--- config.mk ---
export PLATFORM = ihp-sg13g2
export DESIGN_NAME = load_store_unit
export DESIGN_NICKNAME = d
export VERILOG_FILES = /design/src/rtl/load_store_unit.sv
export SDC_FILE = /design/constraint.sdc
export NUM_CORES = 1
export LEC_CHECK = 0
export BUFFER_PORTS_ARGS = -buffer_cell sg13g2_buf_4
export CELL_PAD_IN_SITES_DETAIL_PLACEMENT = 1
export CELL_PAD_IN_SITES_GLOBAL_PLACEMENT = 2
export CORE_AREA = 17 17 250 161
export CTS_CLUSTER_DIAMETER = 200
export DETAILED_ROUTE_END_ITERATION = 10
export DIE_AREA = 0 0 267 178
export HOLD_SLACK_MARGIN = 0.08
export PLACE_DENSITY_LB_ADDON = 0.3
export SLEW_MARGIN = 25
export SYNTH_ARGS = -nofsm -noshare
export SYNTH_HDL_FRONTEND = slang
export SYNTH_SLANG_ARGS = --single-unit
--- constraint.sdc ---
create_clock -name clk -period 7.15 [get_ports clk]
set_clock_uncertainty 0.05 [all_clocks]
set_input_delay 0.3575 -clock clk [delete_from_list [all_inputs] [get_ports clk]]
set_output_delay 0.3575 -clock clk [all_outputs]
set_load 0.1 [all_outputs]
--- src/rtl/load_store_unit.sv ---
// Load/store unit between a core request port and a word-wide synchronous data memory.
// Handles RISC-V B/H/W/BU/HU formatting, sub-word read-modify-write and access checking.
module load_store_unit #(
  parameter int unsigned DEPTH_WORDS = 1024
) (
  input  logic        clk,
  input  logic        reset,
  input  logic        req_valid,
  output logic        req_ready,
  input  logic        req_write,
  input  logic [2:0]  req_funct3,
  input  logic [31:0] req_addr,
  input  logic [31:0] req_wdata,
  output logic        resp_valid,
  output logic [31:0] resp_rdata,
  output logic        resp_err,
  output logic [31:0] mem_addr,
  output logic        mem_should_write,
  output logic [31:0] mem_write_data,
  input  logic [31:0] mem_read_data
);

  localparam logic [2:0] F3B  = 3'b000;
  localparam logic [2:0] F3H  = 3'b001;
  localparam logic [2:0] F3W  = 3'b010;
  localparam logic [2:0] F3BU = 3'b100;
  localparam logic [2:0] F3HU = 3'b101;

  // One past the last legal byte address; 33 bits so 4*DEPTH_WORDS = 2^32 still compares.
  localparam logic [32:0] AddrLimit = 33'(64'(DEPTH_WORDS) * 64'd4);

  typedef enum logic [2:0] {
    StIdle,
    StRdIssue,
    StRdCapture,
    StWr,
    StResp
  } state_e;

  state_e      state_q;
  logic        write_q;
  logic [2:0]  funct3_q;
  logic [1:0]  lane_q;
  logic [15:0] wdata_q;
  logic [31:0] word_q;
  logic        err_q;

  logic funct3_ok;
  logic misaligned;
  logic out_of_range;
  logic req_err;
  logic word_store;

  always_comb begin
    funct3_ok  = 1'b0;
    misaligned = 1'b0;
    case (req_funct3)
      F3B, F3H, F3W: funct3_ok = 1'b1;
      F3BU, F3HU:    funct3_ok = !req_write;
      default:       funct3_ok = 1'b0;
    endcase
    case (req_funct3)
      F3H, F3HU: misaligned = req_addr[0];
      F3W:       misaligned = |req_addr[1:0];
      default:   misaligned = 1'b0;
    endcase
    out_of_range = {1'b0, req_addr} >= AddrLimit;
    req_err      = !funct3_ok || misaligned || out_of_range;
    word_store   = req_write && (req_funct3 == F3W);
  end

  assign req_ready = (state_q == StIdle);

  function automatic logic [31:0] format_load(input logic [31:0] word, input logic [2:0] f3,
                                              input logic [1:0] lane);
    logic [7:0]  b;
    logic [15:0] h;
    logic [31:0] res;
    b = word[{lane, 3'b000} +: 8];
    h = lane[1] ? word[31:16] : word[15:0];
    case (f3)
      F3B:     res = {{24{b[7]}}, b};
      F3BU:    res = {24'h0, b};
      F3H:     res = {{16{h[15]}}, h};
      F3HU:    res = {16'h0, h};
      default: res = word;
    endcase
    return res;
  endfunction

  function automatic logic [31:0] merge_store(input logic [31:0] word, input logic [15:0] wdata,
                                              input logic [2:0] f3, input logic [1:0] lane);
    logic [31:0] res;
    res = word;
    if (f3 == F3B) begin
      res[{lane, 3'b000} +: 8] = wdata[7:0];
    end else if (lane[1]) begin
      res[31:16] = wdata;
    end else begin
      res[15:0] = wdata;
    end
    return res;
  endfunction

  always_ff @(posedge clk or posedge reset) begin
    if (reset) begin
      state_q          <= StIdle;
      write_q          <= 1'b0;
      funct3_q         <= 3'b000;
      lane_q           <= 2'b00;
      wdata_q          <= 16'h0;
      word_q           <= 32'h0;
      err_q            <= 1'b0;
      resp_valid       <= 1'b0;
      resp_rdata       <= 32'h0;
      resp_err         <= 1'b0;
      mem_addr         <= 32'h0;
      mem_should_write <= 1'b0;
      mem_write_data   <= 32'h0;
    end else begin
      // Pulsed outputs default low; only the state being entered raises them.
      resp_valid       <= 1'b0;
      resp_rdata       <= 32'h0;
      resp_err         <= 1'b0;
      mem_should_write <= 1'b0;
      unique case (state_q)
        StIdle: begin
          if (req_valid) begin
            write_q  <= req_write;
            funct3_q <= req_funct3;
            lane_q   <= req_addr[1:0];
            wdata_q  <= req_wdata[15:0];
            err_q    <= req_err;
            if (req_err) begin
              state_q <= StResp;
            end else begin
              mem_addr <= {2'b00, req_addr[31:2]};
              if (word_store) begin
                state_q          <= StWr;
                mem_should_write <= 1'b1;
                mem_write_data   <= req_wdata;
              end else begin
                state_q <= StRdIssue;
              end
            end
          end
        end
        StRdIssue: begin
          state_q <= StRdCapture;
        end
        StRdCapture: begin
          word_q <= mem_read_data;
          if (write_q) begin
            state_q          <= StWr;
            mem_should_write <= 1'b1;
            mem_write_data   <= merge_store(mem_read_data, wdata_q, funct3_q, lane_q);
          end else begin
            state_q <= StResp;
          end
        end
        StWr: begin
          state_q <= StResp;
        end
        StResp: begin
          state_q    <= StIdle;
          resp_valid <= 1'b1;
          resp_err   <= err_q;
          resp_rdata <= (err_q || write_q) ? 32'h0 : format_load(word_q, funct3_q, lane_q);
        end
        default: begin
          state_q <= StIdle;
        end
      endcase
    end
  end

endmodule
* After elaboration in Yosys (flattened, before gate mapping)
Index checks and enable logic that the tools add are counted.
** Storage, ports and cells
- Register bits after elaboration :: 155
- Input port bits :: 103
- Output and inout bits :: 100
- Word-level logic and storage cells :: 78
** Cells by class
- $add $sub $neg :: 1
- $lt $le $gt $ge :: 1
- Equal/unequal tests :: 15
- Shifts and indexed selects :: 3
- Multiplexer cells :: 27
- Bitwise operators :: 1
- Reduce and logical (&&, ||, !) cells :: 17
** Operators with widths (count)
- $mux W32 :: 7
- $pmux W32 S4 :: 1
- $pmux W32 S2 :: 1
- $mux W16 :: 3
- $bwmux W32 :: 1
- $ge A32 B13 Y1 const B :: 1
- $shift A8 B7 Y32 const A :: 1
- $shiftx A32 B6 Y8 :: 1
- $shiftx A8 B7 Y32 :: 1
- $eq A3 B3 Y1 const B :: 5
- $pmux W3 S4 :: 1
- $eq A3 B1 Y1 const B :: 3
- $eq A3 B2 Y1 const B :: 3
- $logic_not A3 Y1 :: 3
- $mux W3 :: 3
- $neg A5 Y7 :: 1
- $mux W1 :: 6
- $ne A2 B2 Y1 const B :: 3
- $pmux W1 S2 :: 3
- $reduce_or A2 Y1 :: 3
- $reduce_and A5 Y1 :: 1
- $logic_or A1 B1 Y1 :: 3
- $reduce_and A3 Y1 :: 1
- $reduce_or A3 Y1 :: 1
- 7 further kinds :: 8

* Depth between registers and ports, before layout
Gate-level depths: netlist of run 1.
- Word-level depth :: 9
- Depth in mapped cells :: 8
- Depth with buffers taken out :: 5

* Worst setup path before layout of run 1
Ideal clock, no wire load.
- Path type :: flip-flop to flip-flop
- Start :: register state_q[0]
- End :: register mem_write_data[10]
- Library setup time :: 124 ps
- Arrival :: 1554 ps
- Required time :: 6976 ps
- Setup slack :: 5422 ps
- Cell stages (with the launch flop) :: 9
- Buffers on the path :: 3
- Clock period less this slack :: 1728 ps
- Path through :: dfrbpq_1 buf_8 nor3_2 nand4_1 a21oi_1 a22oi_1 buf_8 buf_16 mux2_1
** On the way
- Cells in the longest elaborated chain, start to end :: 3
- Elaborated cells between the ends (all ways) :: 9
- Those cells by class :: eq/ne (5); mux (1); reduce/logical (3)
** Ends and longest elaborated chain
- start: declaration :: RTL line 40 : state_e state_q;
- start signal: assignment :: RTL line 107 : state_q <= StIdle;
- start signal: assignment :: RTL line 135 : state_q <= StResp;
- start signal: assignment :: RTL line 139 : state_q <= StWr;
- $logic_not A3 Y1 *
- via req_ready :: RTL line 9 : output logic req_ready,
- $ne A2 B1 Y1 (no source line) (tied with other cells)
- $reduce_and A5 Y1 (no source line)
- end signal: assignment :: RTL line 141 : mem_write_data <= req_wdata;
- end signal: assignment :: RTL line 156 : mem_write_data <= merge_store(mem_read_data, wdata_q, funct3_q, lane_q);
- end: declaration :: RTL line 19 : output logic [31:0] mem_write_data,
The timed path passes the listed nets; every way through them passes the cells marked *.
A chain may end at the register's enable or synchronous reset.

* Worst setup path after layout of run 1
- Start :: register state_q[0]
- End :: register mem_write_data[21]
** On the way
- Cells in the longest elaborated chain, start to end :: 3
- Elaborated cells between the ends (all ways) :: 9
- Those cells by class :: eq/ne (5); mux (1); reduce/logical (3)
** Ends and longest elaborated chain
- $eq A3 B2 Y1 or $logic_not A3 Y1 (tied branches) :: RTL line 126 : unique case (state_q)
- $ne A2 B2 Y1 (no source line) (tied with other cells)
- $reduce_and A5 Y1 (no source line)
Parallel ways exist; a longest one is shown, timed or not.

==> results.py, run 1 <==
metrics = {
    "placement": {
        "post-place-ws_ns": 5.08,
        "place_congestion": 0.515,
        "place_area_sq_um": 15800,
        "hpwl_mm": 25.9,
        "placedCellCount": 811,
        "io_buffers": 200,
    },
    "routing": {
        "wl_metal3_mm": 14.5,
        "wl_metal2_mm": 17.0,
        "drc": 0,
        "routed_wl_mm": 31.9,
        "wl_metal4_microns": 333,
        "firstDrtPassIters": 4,
        "drtIter0Drc": 190,
        "post_drt_wl_per_cell_microns": 36.9,
        "vias_per_cell": 6.08,
        "via_count": 5256,
        "ant_nets": 0,
    },
    "power_and_ir_drop": {
        "vdd_drop_max_v": 0.00223,
        "leakage_nw": 1030,
        "power_mw": 2.32,
        "power.density_nw_per_um2": 134,
    },
    "floorplan": {
        "tapCellCount": 0,
        "io_pins": 203,
        "initial_utilization_pct": 39.7,
        "coreArea_sq_um": 32500,
        "die_width_microns": 267,
        "rows": 37,
        "die_h_microns": 178,
        "dieArea_sq_um": 47500,
    },
    "timing": {
        "max_freq_mhz": 557,
        "worst_pin_slew_ns": 0.645,
        "rsz0062_at_grt": "no",
        "fin_crit_sh_pct": 25.1,
        "fin_hold_ws_ns": 0.112,
        "setup_viol": 0,
        "final_max_slew_viol_count": 0,
        "relSlewSlack_pct": 74.3,
        "fanout_violations": 1,
        "finalSetupTns_ns": 0,
        "setup_slack_ns": 5.36,
        "min_period_ns": 1.79,
        "hold_violations": 0,
    },
    "global_routing": {
        "grt_max_degree": 17,
        "grt_usage_pct": 8.85,
        "grt_antenna_before_repair": 0,
        "grt_pass1_vias": 5965,
        "overflow": 0,
        "grt_pass1_wl_mm": 46.9,
    },
    "clocking": {
        "cts_resized": 0,
        "clk_path_buf_depth": 3,
        "cts_made_buffers": 49,
        "cts_num_sinks": 155,
        "cts_hold_buf": 0,
        "cts_setup_buffers": 0,
        "cts_root_buf": "buf_8",
        "clock_latency_ns": 0.37,
        "cts_tree": "done",
        "htree_levels": 5,
        "clkTransAtPathRegs_ns": 0.03,
    },
    "critical_path": {
        "worstPathMaxFanout": 8,
        "cp.required_ns": 7.35,
        "critPathArrivalTime_ns": 1.99,
        "r2r_slack_ns": 5.36,
        "critPathLaunchType": "flop",
        "critPathKind": "reg -> reg",
        "end_kind": "flop",
    },
    "cells_and_area": {
        "drive_gt1_share_pct": 29.6,
        "diodes": 0,
        "final_util_pct": 53.3,
        "final_area_sq_um": 17300,
        "instances_no_fill": 865,
        "area_growth_pct": 34.1,
        "final_net_count": 965,
    },
    "status": {
        "status": "complete, but fails checks",
        "violations": "fanout limit",
    },
    "yosys": {
        "syn_area_sq_um": 12900,
        "ys_seq_area_share_pct": 58.8,
        "yosys_register_bits": 155,
        "ys_warn_count": 1,
        "synth_area_per_cell_sq_um": 22.0,
        "synth_cell_types": 31,
        "synthCells": 588,
    },
    "worst_hold_path": {
        "min_path_type": "in -> reg",
    },
    "job": {
        "cap_violations": 0,
    },
}
[registers in the layout, indices dropped and copies added, names as in the netlist]
signal	flops
mem_write_data	32
resp_rdata	32
word_q	32
mem_addr	30
wdata_q	16
funct3_q	3
state_q	3
lane_q	2
err_q	1
mem_should_write	1
resp_err	1
resp_valid	1
write_q	1
[worst max-delay path, cell delays in order (launching register included)]
cell and delay, ns:
dfrbpq_1 0.23, nor3_2 0.23, a21oi_1 0.11, a22oi_1 0.30, buf_1 0.29, buf_1 0.26
mux2_1 0.21
[final timing paths]
check,from,to,depth (start not counted)
worst max-delay path,state_q[0]$_DFFE_PP0P_,mem_write_data[21]$_DFFE_PP0P_,6
worst min-delay path,mem_read_data[30],word_q[30]$_DFFE_PP0P_,3
worst max register to register,state_q[0]$_DFFE_PP0P_,mem_write_data[21]$_DFFE_PP0P_,6
worst min register to register,err_q$_DFFE_PP0P_,resp_err$_DFF_PP0_,1
max in group asynchronous,reset,wdata_q[5]$_DFFE_PP0P_,7
min in group asynchronous,reset,mem_addr[13]$_DFFE_PP0P_,2
[report_power, final]
group | total [mW] | switching [mW] | internal, mW
combinational | 0.157 | 0.0799 | 0.0774
clock | 0.957 | 0.291 | 0.665
sequential | 1.21 | 0.0129 | 1.19
[kinds of logic after synthesis]
group                  after synthesis  share of synthesized area [%]
AO/OA/AOI/OAI                      101                           7.73
buffers and inverters               55                           4.53
flip-flops                         155                           58.8
multiplexers                       138                           19.5
other                                1                         0.0562
AND/OR/NAND/NOR                    138                           9.33
[routing by layer]
layer   vias to the layer above  GRT usage (%)  share of wire [%]
Metal3                       59           14.7                 46
Metal4                        0              0                1.0
Metal2                     2457           21.6                 53
Metal5                        -              0                  0
Metal1                     2740              -                  -
[placed cells by master (no fill, tap or decap)]
master	Yosys	routed
buf_4	1	200
dfrbpq_1	155	155
mux2_1	137	137
buf_1	18	66
a21oi_1	38	38
nand2_1	37	37
o21ai_1	37	37
buf_8	3	33
nor2_1	32	32
nor2b_1	31	31
inv_1	11	16
buf_16	3	16
a22oi_1	13	13
nand2b_1	9	9
nor4_1	7	7
a21o_1	7	7
a221oi_1	6	6
nor3_2	4	4
and2_1	4	4
nand3b_1	3	3
nand4_1	2	2
nand3_1	2	2
or2_1	2	2
tielo	1	2
nand2_2	1	1
nor4_2	1	1
mux4_1	1	1
or3_1	1	1
nor3_1	1	1
nor2b_2	1	1
[cell type report]
type / count / area [sq um]
tie cells: 2 / 14.5
inverters: 11 / 59.9
multi-input cells: 377 / 4730
clock buffers: 49 / 1500
repair buffers: 266 / 3380
clock inverters: 5 / 27.2
fillers: 1946 / 15200
flip-flops and latches: 155 / 7590
[synth_stat cells (all sizes together)]
cell type	number	area (sq um)
a21o	7	88.9
a21oi	38	345
a221oi	6	87.1
a22oi	13	141
and2	4	36.3
buf	44	524
dfrbpq	155	7590
inv	11	59.9
mux2	137	2490
mux4	1	38.1
nand2	38	279
nand2b	9	81.6
nand3	2	18.1
nand3b	3	38.1
nand4	2	21.8
nor2	32	232
nor2b	32	294
nor3	5	74.4
nor4	8	98.0
o21ai	37	336
or2	2	18.1
or3	1	12.7
tielo	1	7.26
No activity file was read; power rests on OpenSTA's default activity.
==> run 2, diff against run 1 <==
Settings changed: CORE_AREA 17 17 250 161 to 17 17 260 166, DIE_AREA 0 0 267 178 to 0 0 277 183.
Clock period 7.15 ns to 1.8 ns, I/O delays scaled along.
==> results.py, run 2 (synthesis results as in run 1) <==
metrics = {
    "floorplan": {
        "dieArea_sq_um": 50700,
        "coreArea_sq_um": 34800,
        "tapCellCount": 0,
        "rows": 38,
        "die_h_microns": 183,
        "io_pins": 203,
        "initial_utilization_pct": 37.1,
        "die_width_microns": 277,
    },
    "placement": {
        "post-place-ws_ns": 0.189,
        "placedCellCount": 824,
        "io_buffers": 200,
        "hpwl_mm": 27.4,
        "place_congestion": 0.515,
        "place_area_sq_um": 15900,
    },
    "global_routing": {
        "grt_usage_pct": 9.37,
        "grt_max_degree": 17,
        "grt_antenna_before_repair": 0,
        "grt_pass1_wl_mm": 52.9,
        "overflow": 0,
        "grt_pass1_vias": 6551,
    },
    "critical_path": {
        "end_kind": "flop",
        "critPathArrivalTime_ns": 1.91,
        "max_stage_delay_ns": 0.40,
        "critPathLaunchType": "input pin",
        "critPathKind": "in -> reg",
        "rr_worst_depth": 7,
        "worstPathMaxFanout": 8,
        "path_cells": "dlygate4sd3_1, buf_4, nor4_1, dlygate4sd3_1, nand2_1, nor3_2, a22oi_1, buf_4, buf_1, mux2_1",
        "cp.required_ns": 1.98,
        "cpMaxStageDelayCell": "dlygate4sd3_1",
    },
    "cells_and_area": {
        "multi_input_area_sq_um": 4730,
        "top_regs": "mem_write_data x32, resp_rdata x32, word_q x32",
        "final_area_sq_um": 18900,
        "drive_gt1_share_pct": 27.7,
        "instances_no_fill": 965,
        "final_util_pct": 54.2,
        "seq_area_sq_um": 7590,
        "most-common-layout-cells": "203 x buf_4, 155 x dfrbpq_1, 137 x mux2_1, 85 x dlygate4sd3_1, 72 x buf_1",
        "area_growth_pct": 46.1,
        "fillers": 2086,
        "final_net_count": 1065,
        "diodes": 0,
        "final_common_cell": "buf_4",
    },
    "timing": {
        "fanout_violations": 1,
        "max_freq_mhz": 580,
        "min_period_ns": 1.73,
        "setup_viol": 0,
        "final_max_slew_viol_count": 0,
        "worst_pin_slew_ns": 0.341,
        "fin_crit_sh_pct": 95.9,
        "relSlewSlack_pct": 86.4,
        "setup_slack_ns": 0.0746,
        "hold_violations": 0,
    },
    "routing": {
        "routed_wl_mm": 36.1,
        "post_drt_wl_per_cell_microns": 37.4,
        "vias_per_cell": 5.91,
        "firstDrtPassIters": 4,
        "ant_nets": 0,
        "drtIter0Drc": 241,
        "via_count": 5704,
        "drc": 0,
    },
    "clocking": {
        "cts_made_buffers": 49,
        "htree_levels": 5,
        "clock_latency_ns": 0.37,
        "cts_num_sinks": 155,
        "clk_path_buf_depth": 3,
        "clkTransAtPathRegs_ns": 0.03,
        "cts_tree": "done",
        "cts_root_buf": "buf_8",
    },
    "worst_hold_path": {
        "min_path_type": "in -> reg",
        "whs_path_depth": 7,
    },
    "power_and_ir_drop": {
        "leakage_nw": 1090,
        "power.density_nw_per_um2": 498,
        "power_mw": 9.39,
        "vdd_drop_max_v": 0.0110,
    },
    "job": {
        "cap_violations": 0,
    },
    "status": {
        "violations": "fanout limit",
        "status": "complete, but fails checks",
    },
}
==> run 2: cell count changes in the layout (fill, tap and decap cells not counted), moves of 3 or more <==
| cell | before | now |
|---|---|---|
| buf_1 | 66 | 72 |
| buf_4 | 200 | 203 |
| dlygate4sd3_1 | 0 | 85 |
| buf_2 | 0 | 5 |
==> run 2: worst paths after layout <==
kind / slack, ns / end / from
setup reg to reg: 0.15 / mem_write_data[16]$_DFFE_PP0P_ / state_q[0]$_DFFE_PP0P_
hold reg to reg: 0.22 / resp_err$_DFF_PP0_ / err_q$_DFFE_PP0P_
max in group asynchronous: 0.71 / wdata_q[4]$_DFFE_PP0P_ / reset
setup / recovery: 0.07 / mem_write_data[16]$_DFFE_PP0P_ / req_addr[12]
hold / removal: 0.19 / err_q$_DFFE_PP0P_ / req_addr[27]
min in group asynchronous: 0.35 / mem_addr[19]$_DFFE_PP0P_ / reset
==> run 2: area by class of cell <==
class | count | area share, %
clock buffers | 49 | 7.98
repair buffers | 366 | 26.1
tie cells | 2 | 0.0770
multi-input cells | 377 | 25.1
flip-flops and latches | 155 | 40.3
inverters | 11 | 0.327
clock inverters | 5 | 0.144
==> run 2: per-layer routing <==
layer   global-route usage, %  vias to the layer above  wire (microns)
Metal5                      0                        -              27
Metal4                      0                        3             407
Metal3                   15.4                       62           16100
Metal2                   22.8                     2704           19500
Metal1                      -                     2935               -
==> run 2: power by group <==
part	internal (mW)	switching, mW
registers	4.74	0.0547
logic	0.408	0.356
clock network	2.64	1.19
==> run 2: what timing repair did <==
action / 4_1_cts / 5_1_grt
hold buffers: 85 / 0
setup buffers: 0 / 2
gates resized for setup: 0 / 1
endpoints found under the hold margin: 100 / 0
endpoints found under the setup margin: 0 / 39
==> run 2: metrics by stage <==
step	hold WS (ns)	setup TNS, ns
2_1_floorplan	0.136	0
3_3_place_gp	0.212	0
3_5_place_dp	0.215	0
4_1_cts	0.120	0
5_1_grt	0.193	-0.0234
6_report	0.194	0
==> run 2: critical path, delay by kind of cell <==
kind,cells,cell delay [ns]
AOI/OAI and AO/OA,1,0.11
buffers and inverters,5,1.16
muxes,1,0.22
and+or+nand+nor,3,0.33
==> run 3, diff against run 2 <==
Settings changed: SLEW_MARGIN 25 to not set.
Clock period 1.8 ns to 1.9 ns, I/O delays scaled along.
==> results.py, run 3 (synthesis results as in run 1) <==
metrics = {
    "status": {
        "status": "complete, but fails checks",
        "violations": "fanout limit",
    },
    "critical_path": {
        "worstPathMaxFanout": 8,
        "cp.required_ns": 2.09,
        "critPathLaunchType": "flop",
        "critPathKind": "reg -> reg",
        "end_kind": "flop",
        "critPathArrivalTime_ns": 1.84,
        "r2r_slack_ns": 0.26,
    },
    "routing": {
        "vias_per_cell": 6.01,
        "wl_metal3_mm": 16.2,
        "drtIter0Drc": 296,
        "post_drt_wl_per_cell_microns": 36.9,
        "wl_metal2_mm": 18.7,
        "via_count": 5759,
        "firstDrtPassIters": 4,
        "wl_metal4_microns": 481,
        "routed_wl_mm": 35.3,
        "ant_nets": 0,
        "drc": 0,
    },
    "floorplan": {
        "io_pins": 203,
        "dieArea_sq_um": 50700,
        "die_width_microns": 277,
        "coreArea_sq_um": 34800,
        "tapCellCount": 0,
        "die_h_microns": 183,
        "initial_utilization_pct": 37.1,
        "rows": 38,
    },
    "power_and_ir_drop": {
        "power.density_nw_per_um2": 472,
        "power_mw": 8.88,
        "vdd_drop_max_v": 0.00761,
        "leakage_nw": 1090,
    },
    "global_routing": {
        "grt_pass1_vias": 6668,
        "grt_pass1_wl_mm": 52.3,
        "grt_usage_pct": 9.22,
        "overflow": 0,
        "grt_antenna_before_repair": 0,
        "grt_max_degree": 17,
    },
    "timing": {
        "rsz0062_at_grt": "no",
        "fanout_violations": 1,
        "worst_pin_slew_ns": 0.397,
        "max_freq_mhz": 609,
        "hold_violations": 0,
        "setup_viol": 0,
        "relSlewSlack_pct": 84.2,
        "fin_crit_sh_pct": 86.4,
        "finalSetupTns_ns": 0,
        "min_period_ns": 1.64,
        "final_max_slew_viol_count": 0,
        "fin_hold_ws_ns": 0.116,
    },
    "clocking": {
        "cts_resized": 0,
        "cts_num_sinks": 155,
        "htree_levels": 5,
        "clock_latency_ns": 0.37,
        "cts_setup_buffers": 0,
        "clkTransAtPathRegs_ns": 0.03,
        "clk_path_buf_depth": 3,
        "cts_made_buffers": 49,
        "cts_root_buf": "buf_8",
        "cts_tree": "done",
    },
    "placement": {
        "hpwl_mm": 27.4,
        "io_buffers": 200,
        "place_congestion": 0.510,
    },
    "cells_and_area": {
        "top_regs": "mem_write_data x32, resp_rdata x32, word_q x32",
        "final_common_cell": "buf_4",
        "most-common-layout-cells": "200 x buf_4, 155 x dfrbpq_1, 137 x mux2_1, 83 x dlygate4sd3_1, 67 x buf_1",
        "drive_gt1_share_pct": 27.8,
        "diodes": 0,
        "fillers": 2078,
        "area_growth_pct": 45.8,
        "final_util_pct": 54.1,
        "final_net_count": 1059,
    },
    "job": {
        "cap_violations": 0,
    },
    "worst_hold_path": {
        "min_path_type": "in -> reg",
    },
}
-- run 3: stage by stage --
stage | area [sq um] | worst slack, ns | instances
2_1_floorplan | 12900 | 0.172 | 589
3_3_place_gp | 15900 | 0.338 | 822
3_5_place_dp | 15900 | 0.296 | 822
4_1_cts | 18800 | 0.291 | 959
5_1_grt | 18800 | 0.113 | 959
6_report | 18800 | 0.257 | 959
-- run 3: cell type report --
cell class                      instances  area, sq um  share of cell area (%)
Sequential cell                       155         7590                    40.3
Timing Repair Buffer                  360         4890                    26.0
Multi-Input combinational cell        377         4730                    25.1
Clock buffer                           49         1500                    7.99
Inverter                               11         61.7                   0.328
Clock inverter                          5         27.2                   0.145
Tie cell                                2         14.5                  0.0771
-- run 3: repair_timing --
item	CTS	global route
endpoints found under the setup margin	0	0
hold buffers	83	0
hold endpoints to repair	103	0
-- run 3: path summary, 6_finish.rpt --
kind | from | endpoint | cells after the start
worst max-delay path | state_q[1]$_DFFE_PP0P_ | mem_write_data[20]$_DFFE_PP0P_ | 6
worst min-delay path | req_addr[12] | err_q$_DFFE_PP0P_ | 6
worst max register to register | state_q[1]$_DFFE_PP0P_ | mem_write_data[20]$_DFFE_PP0P_ | 6
worst min register to register | err_q$_DFFE_PP0P_ | resp_err$_DFF_PP0_ | 1
max in group asynchronous | reset | mem_write_data[30]$_DFFE_PP0P_ | 6
min in group asynchronous | reset | mem_addr[17]$_DFFE_PP0P_ | 4
-- run 3: where the power goes --
part           total (mW)  internal, mW  switching [mW]
sequential           4.55          4.49          0.0573
clock                3.62          2.50            1.11
combinational       0.717         0.383           0.335
total                8.88          7.37            1.50
-- run 3: metal layers --
layer   vias to the layer above  part of all wire [%]  track usage [%]
Metal1                     2923                     -                -
Metal2                     2776                    53             21.9
Metal3                       60                    46             15.5
Metal4                        0                   1.4            0.129
Metal5                        -                     0                0
-- run 3: critical path: stages, from the launching register on --
cell and delay, ns:
dfrbpq_1 0.24, inv_1 0.08, nor3_2 0.24, buf_1 0.24
buf_1 0.29, mux2_1 0.24, mux2_1 0.13
